## config.mk

```make
export PLATFORM = ihp-sg13g2
export DESIGN_NAME = slack_horizon_sched_flat
export DESIGN_NICKNAME = d
export VERILOG_FILES = /design/src/rtl/slack_horizon_sched_pkg.sv /design/src/rtl/slack_horizon_sched_if.sv /design/src/rtl/slack_horizon_sched_timeout_ctr.sv /design/src/rtl/slack_horizon_sched.sv /design/src/flat_wrapper.sv
export SDC_FILE = /design/constraint.sdc
export NUM_CORES = 1
export LEC_CHECK = 0
export BUFFER_PORTS_ARGS = -buffer_cell sg13g2_buf_2
export CAP_MARGIN = 20
export CORE_AREA = 35 35 494 497
export DETAILED_ROUTE_END_ITERATION = 10
export DIE_AREA = 0 0 529 532
export PLACE_DENSITY = 0.61
export SYNTH_ARGS = -nofsm -noshare
export SYNTH_HDL_FRONTEND = slang
export SYNTH_SLANG_ARGS = --single-unit
```

## constraint.sdc

```tcl
create_clock -name clk -period 43.1 [get_ports clk]
set_clock_uncertainty 0.05 [all_clocks]
set_input_delay 4.31 -clock clk [delete_from_list [all_inputs] [get_ports clk]]
set_output_delay 4.31 -clock clk [all_outputs]
set_load 0.02 [all_outputs]
```

## src/rtl/slack_horizon_sched_pkg.sv

```systemverilog
// Shared types and defaults for the slack-phase horizon sequencer.
package slack_horizon_sched_pkg;

  localparam int DEF_STATE_DIM   = 12;
  localparam int DEF_CONTROL_DIM = 4;
  localparam int DEF_W           = 16;
  localparam int DEF_HORIZON     = 10;
  localparam int DEF_TIMEOUT     = 255;

  // One signed fixed-point trajectory word.
  typedef logic signed [DEF_W-1:0] fixed_t;

  // Sequencer states; one knot walks READ -> LOAD -> KICK -> WAIT -> WRITE.
  typedef enum logic [2:0] {
    ST_IDLE  = 3'd0,
    ST_READ  = 3'd1,
    ST_LOAD  = 3'd2,
    ST_KICK  = 3'd3,
    ST_WAIT  = 3'd4,
    ST_WRITE = 3'd5,
    ST_FIN   = 3'd6
  } slack_sched_state_t;

  // Rising-edge detect against the previous-cycle sample.
  function automatic logic rising(input logic cur, input logic prev);
    return cur & ~prev;
  endfunction

endpackage

```

## src/rtl/slack_horizon_sched_if.sv

```systemverilog
// Memory-read, slack_update and slack-memory-write bundle of the sequencer.
interface slack_horizon_sched_if
  import slack_horizon_sched_pkg::*;
#(
  parameter int STATE_DIM   = DEF_STATE_DIM,
  parameter int CONTROL_DIM = DEF_CONTROL_DIM,
  parameter int W           = DEF_W,
  parameter int AW          = $clog2(DEF_HORIZON)
);

  // trajectory memory read port
  logic                       rd_en;
  logic [AW-1:0]              rd_addr;
  logic [STATE_DIM*W-1:0]     rd_x;
  logic [STATE_DIM*W-1:0]     rd_y;
  logic [CONTROL_DIM*W-1:0]   rd_u;
  logic [CONTROL_DIM*W-1:0]   rd_g;

  // slack_update operands and results
  logic                       su_start;
  logic [STATE_DIM*W-1:0]     su_x;
  logic [STATE_DIM*W-1:0]     su_y;
  logic [CONTROL_DIM*W-1:0]   su_u;
  logic [CONTROL_DIM*W-1:0]   su_g;
  logic                       su_done;
  logic [STATE_DIM*W-1:0]     su_v;
  logic [CONTROL_DIM*W-1:0]   su_z;

  // slack memory write port
  logic                       wr_en;
  logic                       wr_z_en;
  logic [AW-1:0]              wr_addr;
  logic [STATE_DIM*W-1:0]     wr_v;
  logic [CONTROL_DIM*W-1:0]   wr_z;

  // sequencer side
  modport master (
    output rd_en, rd_addr,
    input  rd_x, rd_y, rd_u, rd_g,
    output su_start, su_x, su_y, su_u, su_g,
    input  su_done, su_v, su_z,
    output wr_en, wr_z_en, wr_addr, wr_v, wr_z
  );

  // memories / slack_update side
  modport slave (
    input  rd_en, rd_addr,
    output rd_x, rd_y, rd_u, rd_g,
    input  su_start, su_x, su_y, su_u, su_g,
    output su_done, su_v, su_z,
    input  wr_en, wr_z_en, wr_addr, wr_v, wr_z
  );

endinterface

```

## src/rtl/slack_horizon_sched_timeout_ctr.sv

```systemverilog
// Watchdog counter for the WAIT state: cleared on kick, counts while enabled.
module sched_timeout_ctr #(
  parameter int TIMEOUT = 255
) (
  input  logic clk,
  input  logic reset,
  input  logic clr,
  input  logic en,
  output logic expired
);

  localparam int CW = $clog2(TIMEOUT + 1);

  logic [CW-1:0] cnt_reg;
  logic          at_limit;

  // The TIMEOUT-th enabled cycle is the one that reports expiry.
  assign at_limit = (cnt_reg >= CW'(TIMEOUT - 1));
  assign expired  = en & at_limit;

  // Count enabled cycles, saturating at the limit.
  always_ff @(posedge clk or posedge reset) begin
    if (reset) begin
      cnt_reg <= '0;
    end else if (clr) begin
      cnt_reg <= '0;
    end else if (en && !at_limit) begin
      cnt_reg <= cnt_reg + CW'(1);
    end
  end

endmodule

```

## src/rtl/slack_horizon_sched.sv

```systemverilog
// Sweeps one shared slack_update across every knot of the horizon.
module slack_horizon_sched
  import slack_horizon_sched_pkg::*;
#(
  parameter int STATE_DIM   = DEF_STATE_DIM,
  parameter int CONTROL_DIM = DEF_CONTROL_DIM,
  parameter int W           = DEF_W,
  parameter int HORIZON     = DEF_HORIZON,
  parameter int AW          = $clog2(HORIZON),
  parameter int TIMEOUT     = DEF_TIMEOUT
) (
  input  logic                  clk,
  input  logic                  reset,
  input  logic                  start,
  output logic                  busy,
  output logic                  done,
  output logic                  err,
  output logic [AW-1:0]         k_idx,
  slack_horizon_sched_if.master bus
);

  slack_sched_state_t state_reg, state_next;

  logic [AW-1:0] k_idx_reg;
  logic          err_reg;
  logic          su_done_q_reg;
  logic          done_edge;
  logic          last_knot;
  logic          tmo_clr;
  logic          tmo_en;
  logic          tmo_expired;
  logic          load_en;
  logic          cap_en;

  logic          busy_c, done_c, rd_en_c, su_start_c, wr_en_c, wr_z_en_c;

  // A held-high done from the previous knot never looks like a new edge.
  assign done_edge = rising(bus.su_done, su_done_q_reg);
  assign last_knot = (k_idx_reg == AW'(HORIZON - 1));
  assign load_en   = (state_reg == ST_LOAD);
  assign cap_en    = (state_reg == ST_WAIT) && done_edge;

  // State register.
  always_ff @(posedge clk or posedge reset) begin
    if (reset) state_reg <= ST_IDLE;
    else       state_reg <= state_next;
  end

  // Next-state decode; a completion edge wins over a coincident timeout.
  always_comb begin
    state_next = state_reg;
    unique case (state_reg)
      ST_IDLE:  if (start) state_next = ST_READ;
      ST_READ:  state_next = ST_LOAD;
      ST_LOAD:  state_next = ST_KICK;
      ST_KICK:  state_next = ST_WAIT;
      ST_WAIT: begin
        if (done_edge)        state_next = ST_WRITE;
        else if (tmo_expired) state_next = ST_FIN;
      end
      ST_WRITE: state_next = last_knot ? ST_FIN : ST_READ;
      ST_FIN:   state_next = ST_IDLE;
      default:  state_next = ST_IDLE;
    endcase
  end

  // Moore strobes decoded from the state register.
  always_comb begin
    busy_c     = 1'b0;
    done_c     = 1'b0;
    rd_en_c    = 1'b0;
    su_start_c = 1'b0;
    wr_en_c    = 1'b0;
    wr_z_en_c  = 1'b0;
    tmo_clr    = 1'b0;
    tmo_en     = 1'b0;
    unique case (state_reg)
      ST_IDLE:  ;
      ST_READ:  begin busy_c = 1'b1; rd_en_c = 1'b1; end
      ST_LOAD:  busy_c = 1'b1;
      ST_KICK:  begin busy_c = 1'b1; su_start_c = 1'b1; tmo_clr = 1'b1; end
      ST_WAIT:  begin busy_c = 1'b1; tmo_en = 1'b1; end
      ST_WRITE: begin
        busy_c    = 1'b1;
        wr_en_c   = 1'b1;
        // the terminal knot carries no control slack
        wr_z_en_c = ~last_knot;
      end
      ST_FIN:   begin busy_c = 1'b1; done_c = 1'b1; end
      default:  ;
    endcase
  end

  // Knot index, abort flag and the done-edge history sample.
  always_ff @(posedge clk or posedge reset) begin
    if (reset) begin
      k_idx_reg     <= '0;
      err_reg       <= 1'b0;
      su_done_q_reg <= 1'b0;
    end else begin
      su_done_q_reg <= bus.su_done;
      if (state_reg == ST_IDLE && start) begin
        k_idx_reg <= '0;
        err_reg   <= 1'b0;
      end else if (state_reg == ST_WAIT && !done_edge && tmo_expired) begin
        err_reg <= 1'b1;
      end else if (state_reg == ST_WRITE && !last_knot) begin
        k_idx_reg <= k_idx_reg + AW'(1);
      end
    end
  end

  sched_timeout_ctr #(
    .TIMEOUT (TIMEOUT)
  ) u_tmo (
    .clk     (clk),
    .reset   (reset),
    .clr     (tmo_clr),
    .en      (tmo_en),
    .expired (tmo_expired)
  );

  // State-vector lanes: operands latched in LOAD, v captured on the done edge.
  for (genvar gi = 0; gi < STATE_DIM; gi++) begin : g_state_lane
    logic signed [W-1:0] x_reg, y_reg, v_reg;

    // Per-lane operand and result registers.
    always_ff @(posedge clk or posedge reset) begin
      if (reset) begin
        x_reg <= '0;
        y_reg <= '0;
        v_reg <= '0;
      end else begin
        if (load_en) begin
          x_reg <= bus.rd_x[gi*W +: W];
          y_reg <= bus.rd_y[gi*W +: W];
        end
        if (cap_en) v_reg <= bus.su_v[gi*W +: W];
      end
    end

    assign bus.su_x[gi*W +: W] = x_reg;
    assign bus.su_y[gi*W +: W] = y_reg;
    assign bus.wr_v[gi*W +: W] = v_reg;
  end

  // Control-vector lanes: same rule as the state lanes, z instead of v.
  for (genvar gi = 0; gi < CONTROL_DIM; gi++) begin : g_ctrl_lane
    logic signed [W-1:0] u_reg, g_reg, z_reg;

    // Per-lane operand and result registers.
    always_ff @(posedge clk or posedge reset) begin
      if (reset) begin
        u_reg <= '0;
        g_reg <= '0;
        z_reg <= '0;
      end else begin
        if (load_en) begin
          u_reg <= bus.rd_u[gi*W +: W];
          g_reg <= bus.rd_g[gi*W +: W];
        end
        if (cap_en) z_reg <= bus.su_z[gi*W +: W];
      end
    end

    assign bus.su_u[gi*W +: W] = u_reg;
    assign bus.su_g[gi*W +: W] = g_reg;
    assign bus.wr_z[gi*W +: W] = z_reg;
  end

  assign busy         = busy_c;
  assign done         = done_c;
  assign err          = err_reg;
  assign k_idx        = k_idx_reg;
  assign bus.rd_en    = rd_en_c;
  assign bus.rd_addr  = k_idx_reg;
  assign bus.su_start = su_start_c;
  assign bus.wr_en    = wr_en_c;
  assign bus.wr_z_en  = wr_z_en_c;
  assign bus.wr_addr  = k_idx_reg;

endmodule

```

## src/flat_wrapper.sv

```systemverilog
// flat-port wrapper written by rule: the top's interface ports become plain ports
module slack_horizon_sched_flat import slack_horizon_sched_pkg::*;
#(
  parameter int STATE_DIM   = DEF_STATE_DIM,
  parameter int CONTROL_DIM = DEF_CONTROL_DIM,
  parameter int W           = DEF_W,
  parameter int HORIZON     = DEF_HORIZON,
  parameter int AW          = $clog2(HORIZON),
  parameter int TIMEOUT     = DEF_TIMEOUT
)
  (clk, reset, start, busy, done, err, k_idx, bus_rd_en, bus_rd_addr, bus_rd_x, bus_rd_y, bus_rd_u, bus_rd_g, bus_su_start, bus_su_x, bus_su_y, bus_su_u, bus_su_g, bus_su_done, bus_su_v, bus_su_z, bus_wr_en, bus_wr_z_en, bus_wr_addr, bus_wr_v, bus_wr_z);
  slack_horizon_sched_if #(.STATE_DIM(STATE_DIM), .CONTROL_DIM(CONTROL_DIM), .W(W), .AW(AW)) bus_i ();
  input  logic clk;
  input  logic reset;
  input  logic start;
  output logic busy;
  output logic done;
  output logic err;
  output logic [AW-1:0] k_idx;
  output wire logic [$bits(bus_i.rd_en)-1:0] bus_rd_en;
  output wire logic [$bits(bus_i.rd_addr)-1:0] bus_rd_addr;
  input wire logic [$bits(bus_i.rd_x)-1:0] bus_rd_x;
  input wire logic [$bits(bus_i.rd_y)-1:0] bus_rd_y;
  input wire logic [$bits(bus_i.rd_u)-1:0] bus_rd_u;
  input wire logic [$bits(bus_i.rd_g)-1:0] bus_rd_g;
  output wire logic [$bits(bus_i.su_start)-1:0] bus_su_start;
  output wire logic [$bits(bus_i.su_x)-1:0] bus_su_x;
  output wire logic [$bits(bus_i.su_y)-1:0] bus_su_y;
  output wire logic [$bits(bus_i.su_u)-1:0] bus_su_u;
  output wire logic [$bits(bus_i.su_g)-1:0] bus_su_g;
  input wire logic [$bits(bus_i.su_done)-1:0] bus_su_done;
  input wire logic [$bits(bus_i.su_v)-1:0] bus_su_v;
  input wire logic [$bits(bus_i.su_z)-1:0] bus_su_z;
  output wire logic [$bits(bus_i.wr_en)-1:0] bus_wr_en;
  output wire logic [$bits(bus_i.wr_z_en)-1:0] bus_wr_z_en;
  output wire logic [$bits(bus_i.wr_addr)-1:0] bus_wr_addr;
  output wire logic [$bits(bus_i.wr_v)-1:0] bus_wr_v;
  output wire logic [$bits(bus_i.wr_z)-1:0] bus_wr_z;
  assign bus_rd_en = bus_i.rd_en;
  assign bus_rd_addr = bus_i.rd_addr;
  assign bus_i.rd_x = bus_rd_x;
  assign bus_i.rd_y = bus_rd_y;
  assign bus_i.rd_u = bus_rd_u;
  assign bus_i.rd_g = bus_rd_g;
  assign bus_su_start = bus_i.su_start;
  assign bus_su_x = bus_i.su_x;
  assign bus_su_y = bus_i.su_y;
  assign bus_su_u = bus_i.su_u;
  assign bus_su_g = bus_i.su_g;
  assign bus_i.su_done = bus_su_done;
  assign bus_i.su_v = bus_su_v;
  assign bus_i.su_z = bus_su_z;
  assign bus_wr_en = bus_i.wr_en;
  assign bus_wr_z_en = bus_i.wr_z_en;
  assign bus_wr_addr = bus_i.wr_addr;
  assign bus_wr_v = bus_i.wr_v;
  assign bus_wr_z = bus_i.wr_z;
  slack_horizon_sched #(.STATE_DIM(STATE_DIM), .CONTROL_DIM(CONTROL_DIM), .W(W), .HORIZON(HORIZON), .AW(AW), .TIMEOUT(TIMEOUT)) u_core (.clk(clk), .reset(reset), .start(start), .busy(busy), .done(done), .err(err), .k_idx(k_idx), .bus(bus_i));
endmodule
```

---- Yosys cells after proc, flatten, opt, wreduce, memory -nomap -nowiden ----
Cells that the tools add are included.
word-level totals
  output and inout port bits .............. 787
  bits in registers ....................... 785
  word-level logic and storage cells ...... 105
cells by class
  eq/ne operators ......................... 10
  reductions and logical operators ........ 16
  add/sub/neg operators ................... 2
  $lt $le $gt $ge ......................... 1
  multiplexer cells ....................... 19
  bitwise operators ....................... 4
operators by type and width
  operator             count
  $pmux 3 s6           1
  $mux 8               2
  $mux 3               4
  $mux 4               3
  $eq 3x3->1 const B   3
  $mux 1               9
  $add 8x1->8 const B  1
  $ge 8x8->1 const B   1
  $eq 3x2->1 const B   2
  $logic_and 1x1->1    6
  $reduce_bool 2->1    3
  $reduce_or 6->1      1
  $add 4x1->4 const B  1
  $eq 4x4->1 const B   1
  $reduce_and 2->1     2
  $eq 3x1->1 const B   1
  $logic_not 1->1      3
  $logic_not 3->1      1
  $ne 3x1->1 const B   1
  $and 1x1->1          2
  $ne 2x1->1 const B   1
  $ne 2x2->1 const B   1
  $not 1->1            2

---- Logic depth before layout (Yosys ltp) ----
Gate-level depths: netlist (run 1).
  depth after elaboration ................. 7
  mapped depth ............................ 9
  depth with buffers taken out ............ 4

---- Hierarchy ----
A second synthesis (run 1) with hierarchy kept.
unflattened totals
  cells, all modules ...................... 1738
  area total of the unflattened synthesis .. 56480.5 µm²
by module, submodules not included
  module               cells each  times used  seq. area each (µm²)  area each (µm²)
  slack_horizon_sched  1696        1           38064.3               55754.7
  sched_timeout_ctr    42          1           391.9                 725.8

---- Worst setup path after synthesis (run 1) ----
Ideal clock, no wire load.
  path kind ............................... input port to flip-flop
  start ................................... in bus_su_done
  end ..................................... reg u_core.g_ctrl_lane[0].z_reg[0]
  arrival time ............................ 4959 ps
  slack ................................... 37972 ps
  buffers on the path ..................... 4
  data required time ...................... 42931 ps
  library setup time ...................... 119 ps
  cell stages on the path ................. 7
  path through ............................ nand2b_1 or2_1 buf_4 buf_8 buf_16 buf_16 mux2_1
on the way
  cells in the longest elaborated chain, start to end .. 2
ends and longest elaborated chain
  element               line                           RTL
  from (decl)           flat_wrapper.sv:31             input wire logic [$bits(bus_i.su_done)-1:0] bus_su_done;
  $and 1x1->1           slack_horizon_sched_pkg.sv:26  return cur & ~prev;
  $logic_and 1x1->1     slack_horizon_sched.sv:41      assign cap_en = (state_reg == ST_WAIT) && done_edge;
  to (signal assigned)  slack_horizon_sched.sv:162     if (cap_en) z_reg <= bus.su_z[gi*W +: W];
  to (decl)             slack_horizon_sched.sv:149     logic signed [W-1:0] u_reg, g_reg, z_reg;
Every way passes these cells.
A chain may end at the register's enable or synchronous reset.

==> results of run 1 <==
## cell usage after synthesis
library cell / instances
buf_2: 9
nand3_1: 5
and2_1: 3
and3_1: 1
o21ai_1: 7
xnor2_1: 2
buf_8: 40
nor3_2: 1
nand2b_1: 4
buf_1: 13
buf_16: 10
or2_1: 2
nor4_1: 1
nand2_1: 5
inv_1: 12
mux2_1: 769
nor3_1: 11
and4_1: 1
or3_1: 1
nor2_1: 9
nand4_1: 3
buf_4: 37
nor2b_1: 3
a21oi_1: 13
nand3b_1: 3
nand2_2: 1
nor2_2: 1
a221oi_1: 1
dfrbpq_1: 785
## per-layer routing
layer | up-vias | share of wire [%] | global-route usage (%)
Metal1 | 10500 | - | -
Metal3 | 450 | 54 | 22.70
Metal4 | 34 | 2.4 | 0.7450
Metal2 | 10940 | 43 | 22.83
Metal5 | - | 0.21 | 0.06679
## power groups by stage
stage / Sequential, mW / Clock, mW / Combinational (mW)
floorplan: 1.85 / 0 / 0.391
global placement: 1.65 / 0 / 1.15
detailed placement: 1.65 / 0 / 1.15
CTS: 1.65 / 0.665 / 1.15
global route: 1.67 / 0.691 / 1.20
finish: 1.65 / 0.672 / 1.13
## cell families after synthesis
| group | after synthesis | synth area share, % |
|---|---|---|
| buffers and inverters | 121 | 3.932 |
| AND/OR/NAND/NOR | 55 | 0.9314 |
| AO/OA/AOI/OAI | 21 | 0.3542 |
| XOR/XNOR | 2 | 0.05247 |
| multiplexers | 769 | 25.22 |
| flip-flops | 785 | 69.51 |
## worst paths after layout
path / endpoint / slack, ps / startpoint / cells after the start
max: u_core.g_state_lane[1].y_reg[9]$_DFFE_PP0P_ / 36860 / reset / 10
min: u_core.err$_DFFE_PP0P_ / 250 / u_core.err$_DFFE_PP0P_ / 2
max reg2reg: u_core.g_ctrl_lane[1].g_reg[10]$_DFFE_PP0P_ / 39330 / u_core.state_reg[2]$_DFFE_PP0P_ / 13
min reg2reg: u_core.err$_DFFE_PP0P_ / 250 / u_core.err$_DFFE_PP0P_ / 2
max in group clk: u_core.g_state_lane[5].v_reg[10]$_DFFE_PP0P_ / 37000 / bus_su_done / 10
min in group asynchronous: u_core.g_ctrl_lane[2].u_reg[8]$_DFFE_PP0P_ / 4260 / reset / 2
## metrics by stage
stage                     hold WS [ps]  instance area (um^2)  cells  power, mW
final                            245.8                 75070   3584      3.453
after global routing             268.1                 75070   3584      3.567
after CTS                        244.9                 75070   3583      3.462
after detailed placement         236.7                 69160   3452      2.797
after global placement           234.7                 69160   3452      2.798
after floorplan                  225.1                 55320   1753      2.243
## final cells by class
type	instances	area share, %
sequential	785	51.23
timing repair buffer	1808	21.24
multi-input combinational	847	19.57
clock buffer	130	7.855
inverter	12	0.08701
clock inverter	1	0.007251
antenna	1	0.007251
## worst max-delay path: stages
cell and delay [ps]:
buf_2 60, inv_1 150, buf_1 270, buf_1 210
buf_1 240, buf_1 280, buf_1 220, buf_1 190
buf_1 180, buf_1 240
==> impl_metrics.ini, run 1 <==
[status]
status = finished with violations
violations = max-fanout violations

[sta]
fmax_ghz = 0.1603
period_share_pct = 14.47
worstMarginPinSlew_ps = 763.0
setup_violations = 0
rsz0062_at_grt = false
post-route-min-period_ps = 6236
tns_ps = 0
worst_slack_ps = 36860
drv_fanout = 1
max-slew-margin-rel_pct = 69.57
slew_violations = 0
final_hold_viol_count = 0

[pwr]
clkPwrFrac_pct = 19.5
p_sw_mw = 1.047
p_per_area_nw_per_um2 = 46.00
vdd_ir_drop_max_mv = 0.6820
swShare_pct = 30.31
p_leak_nw = 9038
power.internal_mw = 2.397
pwr-share-comb_pct = 32.9
seqPwrFrac_pct = 47.7

[synthesis]
syn_avg_cell_area_um2 = 31.56
synthCells = 1753
synth_top_area_cell = dfrbpq_1
yosys.area.top_type_share_pct = 69.51
synth_area_leaders = dfrbpq_1 (70%), mux2_1 (25%), buf_8 (1.7%)
yosysSeqAreaShare_pct = 69.51
syn_nets = 2525
yosysWarnings = 1
synth_cell_type_count = 29
ys_ff_latch = 785
syn_area_um2 = 55320

[routing]
metal2_length_um = 113600
wl_per_cell_um = 73.44
num_vias = 21930
metal3_length_um = 142700
drtIter0Drc = 1241
drt_first_pass_iters = 5
drtAntennaViolNets = 0
viasPerCell = 6.118
drc = 0
routed_wl_um = 263200
wl_metal4_um = 6330

[placement]
place_congestion = 0.7631
post-place-ws_ps = 36480
port_buffers = 1558
hpwl_um = 237800

[floorplanning]
core_um2 = 209900
taps = 0
die_w_um = 529
placementRows = 121
initial_core_util_pct = 26.36
fp.dieArea_um2 = 281400
die_h_um = 532
io_pins = 1559

[critical_path]
cp_max_fo = 8
crit_arrival_ps = 6370
startpoint_type = input pin
crit_required_ps = 43240
setup.worst_path.class = in -> async
cp-end-kind = asynchronous set/reset pin

[cts]
holdBufCountCts = 0
clkLatencyLatePin_ps = 370
clkTransAtPathRegs_ps = 30
cts.sinks = 785
cts_max_level = 4
clk_path_buf_depth = 3
cts_root_buf = buf_16
cts_setup_buffers = 0
cts_buffers = 116
cts_tree = done
cts_resized = 0

[job]
maxCapViolCount = 0

[grt]
grt_usage_pct = 11.60
grt_pass1_wl_um = 321900
grt-ovfl-total = 0
grt_pass1_vias = 24300
antenna_found_initial = 18
grt_max_degree = 17

[finish]
fin_util_pct = 35.77
fill_cells = 12900
final_common_cell = buf_2
area_delta_synth_final_pct = 35.69
drive_above_1_share_pct = 47.20
nNetsFinal = 4342
layout_common_cells = buf_2 (1558), dfrbpq_1 (785), mux2_1 (769), buf_1 (250), buf_16 (130)
regArea_um2 = 38460
multi_input_area_um2 = 14690

[hold_path]
min_path_type = reg -> reg
Note: power is estimated with default switching activity, not from simulation.
==> inputs of run 2 (changes only) <==
Settings changed: ABC_AREA from default to 1, CORE_AREA 35 35 494 497 to 35 35 495 498, DIE_AREA 0 0 529 532 to 0 0 530 533.
Clock period 43.1 ns to 6.5 ns, I/O delays scaled along.
==> impl_metrics.ini, run 2 <==
[sta]
max-slew-margin-rel_pct = 82.05
fmax_ghz = 0.3827
tns_ps = 0
post-route-min-period_ps = 2613
slew_violations = 0
rsz0062_at_grt = false
drv_fanout = 1
setup_violations = 0
worst_slack_ps = 3887
final_hold_viol_count = 0
period_share_pct = 40.20
worstMarginPinSlew_ps = 450.1

[synthesis]
yosysSeqAreaShare_pct = 69.13
syn_area_um2 = 55630
synth_area_leaders = dfrbpq_1 (69%), mux2_1 (25%), buf_8 (2.0%)
synth_compound_area_share_pct = 0.1271
syn_nets = 2540
synth-simple-area-share_pct = 1.282
synth_common_cells = dfrbpq_1 (785), mux2_1 (768), buf_8 (47), buf_4 (33), nand2_1 (30)
syn_avg_cell_area_um2 = 31.47
synthCells = 1768
synth.mux.area_fraction_pct = 25.05
synth_flop_cell = dfrbpq_1
yosys.area.top_type_share_pct = 69.13
synth.most_common_cell = dfrbpq_1
synth_cell_type_count = 28
synth_top_area_cell = dfrbpq_1
synth_xor_area_share_pct = 0.07828
ys_ff_latch = 785
synth_comb_area_leader = multiplexers
yosysWarnings = 1

[finish]
nNetsFinal = 4366
final_cell_count_no_fill = 3607
drive_above_1_share_pct = 47.21
area_delta_synth_final_pct = 35.22
layout_common_cells = buf_2 (1559), dfrbpq_1 (785), mux2_1 (768), buf_1 (255), buf_16 (130)
final_area_um2 = 75230
final_common_cell = buf_2
diodes = 0

[floorplanning]
core_um2 = 210300
placementRows = 121
io_pins = 1559
fp.dieArea_um2 = 282500
die_h_um = 533
initial_core_util_pct = 26.45
taps = 0
die_w_um = 530

[grt]
grt-ovfl-total = 0
grt_pass1_wl_um = 297800
grt_usage_pct = 10.46
antenna_found_initial = 8
grt_pass1_vias = 24290
grt_max_degree = 17

[routing]
drtAntennaViolNets = 0
drt_first_pass_iters = 5
routed_wl_um = 239600
metal2_length_um = 101000
viasPerCell = 6.024
metal3_length_um = 135500
wl_per_cell_um = 66.44
num_vias = 21730
top_layer_used = Metal5
wl_metal4_um = 3015
drtIter0Drc = 1130
drc = 0

[critical_path]
crit_chain = buf_2, nor2b_1, nor2b_2, buf_1, buf_1, buf_1, buf_1, buf_1, buf_1, mux2_1
cp_max_fo = 8
crit_arrival_ps = 2810
startpoint_type = input pin
critPathMaxStageDelay_ps = 310
cp-end-kind = register
crit_required_ps = 6690
cp_slowest_cell = nor2b_2
worst_path_most_repeated_cell = buf_1
setup.worst_path.class = in -> reg

[status]
violations = max-fanout violations
status = finished with violations

[placement]
hpwl_um = 212900
place_congestion = 0.7191
placed_cell_area_um2 = 69320
post-place-ws_ps = 3520
dpl.cell_count = 3476
port_buffers = 1558

[cts]
cts_tree = done
clkLatencyLatePin_ps = 370
cts.sinks = 785
clkTransAtPathRegs_ps = 30
clk_path_buf_depth = 3
holdBufCountCts = 0
cts_resized = 0
cts_max_level = 4
cts_root_buf = buf_16
cts_setup_buffers = 0
cts_buffers = 116

[pwr]
p_per_area_nw_per_um2 = 298.9
p_leak_nw = 9062
vdd_ir_drop_max_mv = 3.410

[hold_path]
min_path_type = reg -> reg

[job]
maxCapViolCount = 0
[run 2: critical path, delay by kind of cell]
kind / cells / cell delay, ps
buf+inv: 7 / 1480
mux: 1 / 210
simple gates: 2 / 460
[run 2: logic make-up (layout without fill, tap and decap cells)]
family / Yosys count / after routing
mux: 768 / 768
xor+xnor: 3 / 3
simple gates: 85 / 85
flops: 785 / 785
compound gates: 7 / 7
buf+inv: 120 / 1959
[run 2: final cells by class]
| type | count | area, um^2 |
|---|---|---|
| fillers | 12890 | 135100 |
| flip-flops and latches | 785 | 38460 |
| repair buffers | 1815 | 16010 |
| multi-input cells | 863 | 14760 |
| clock buffers | 130 | 5897 |
| inverters | 13 | 97.98 |
| clock inverters | 1 | 5.443 |
[run 2: metrics by stage]
step                utilization, %  hold slack (ps)  power (mW)
global route                 35.77            236.8       23.23
detailed placement           32.96            236.4       18.13
floorplan                        -            223.4       14.52
finish                       35.77            249.0       22.48
global placement             32.96            235.9       18.12
CTS                          35.77            248.4       22.53
[run 2: path summary, 6_finish.rpt]
| path | slack, ps | to | start | cells after the start |
|---|---|---|---|---|
| max | 3890 | u_core.g_state_lane[2].v_reg[11]$_DFFE_PP0P_ | bus_su_done | 10 |
| min | 250 | u_core.u_tmo.cnt_reg[7]$_DFFE_PP0P_ | u_core.u_tmo.cnt_reg[7]$_DFFE_PP0P_ | 2 |
| max reg2reg | 3920 | u_core.g_state_lane[2].v_reg[11]$_DFFE_PP0P_ | u_core.state_reg[2]$_DFFE_PP0P_ | 11 |
| min reg2reg | 250 | u_core.u_tmo.cnt_reg[7]$_DFFE_PP0P_ | u_core.u_tmo.cnt_reg[7]$_DFFE_PP0P_ | 2 |
| max in group asynchronous | 4150 | u_core.g_ctrl_lane[1].u_reg[4]$_DFFE_PP0P_ | reset | 9 |
| min in group asynchronous | 540 | u_core.g_ctrl_lane[2].g_reg[9]$_DFFE_PP0P_ | reset | 2 |
[run 2: where the power goes]
group          switching, mW  total [mW]  internal [mW]
Clock                   1.50        4.41           2.90
Combinational           4.02        7.12           3.10
Sequential              1.06        11.0           9.90
Total                   6.58        22.5           15.9
[run 2: per-layer routing]
| layer | vias to the layer above | GRT usage [%] |
|---|---|---|
| Metal1 | 10560 | - |
| Metal2 | 10810 | 20.25 |
| Metal3 | 342 | 21.22 |
| Metal4 | 14 | 0.1539 |
| Metal5 | - | 0 |
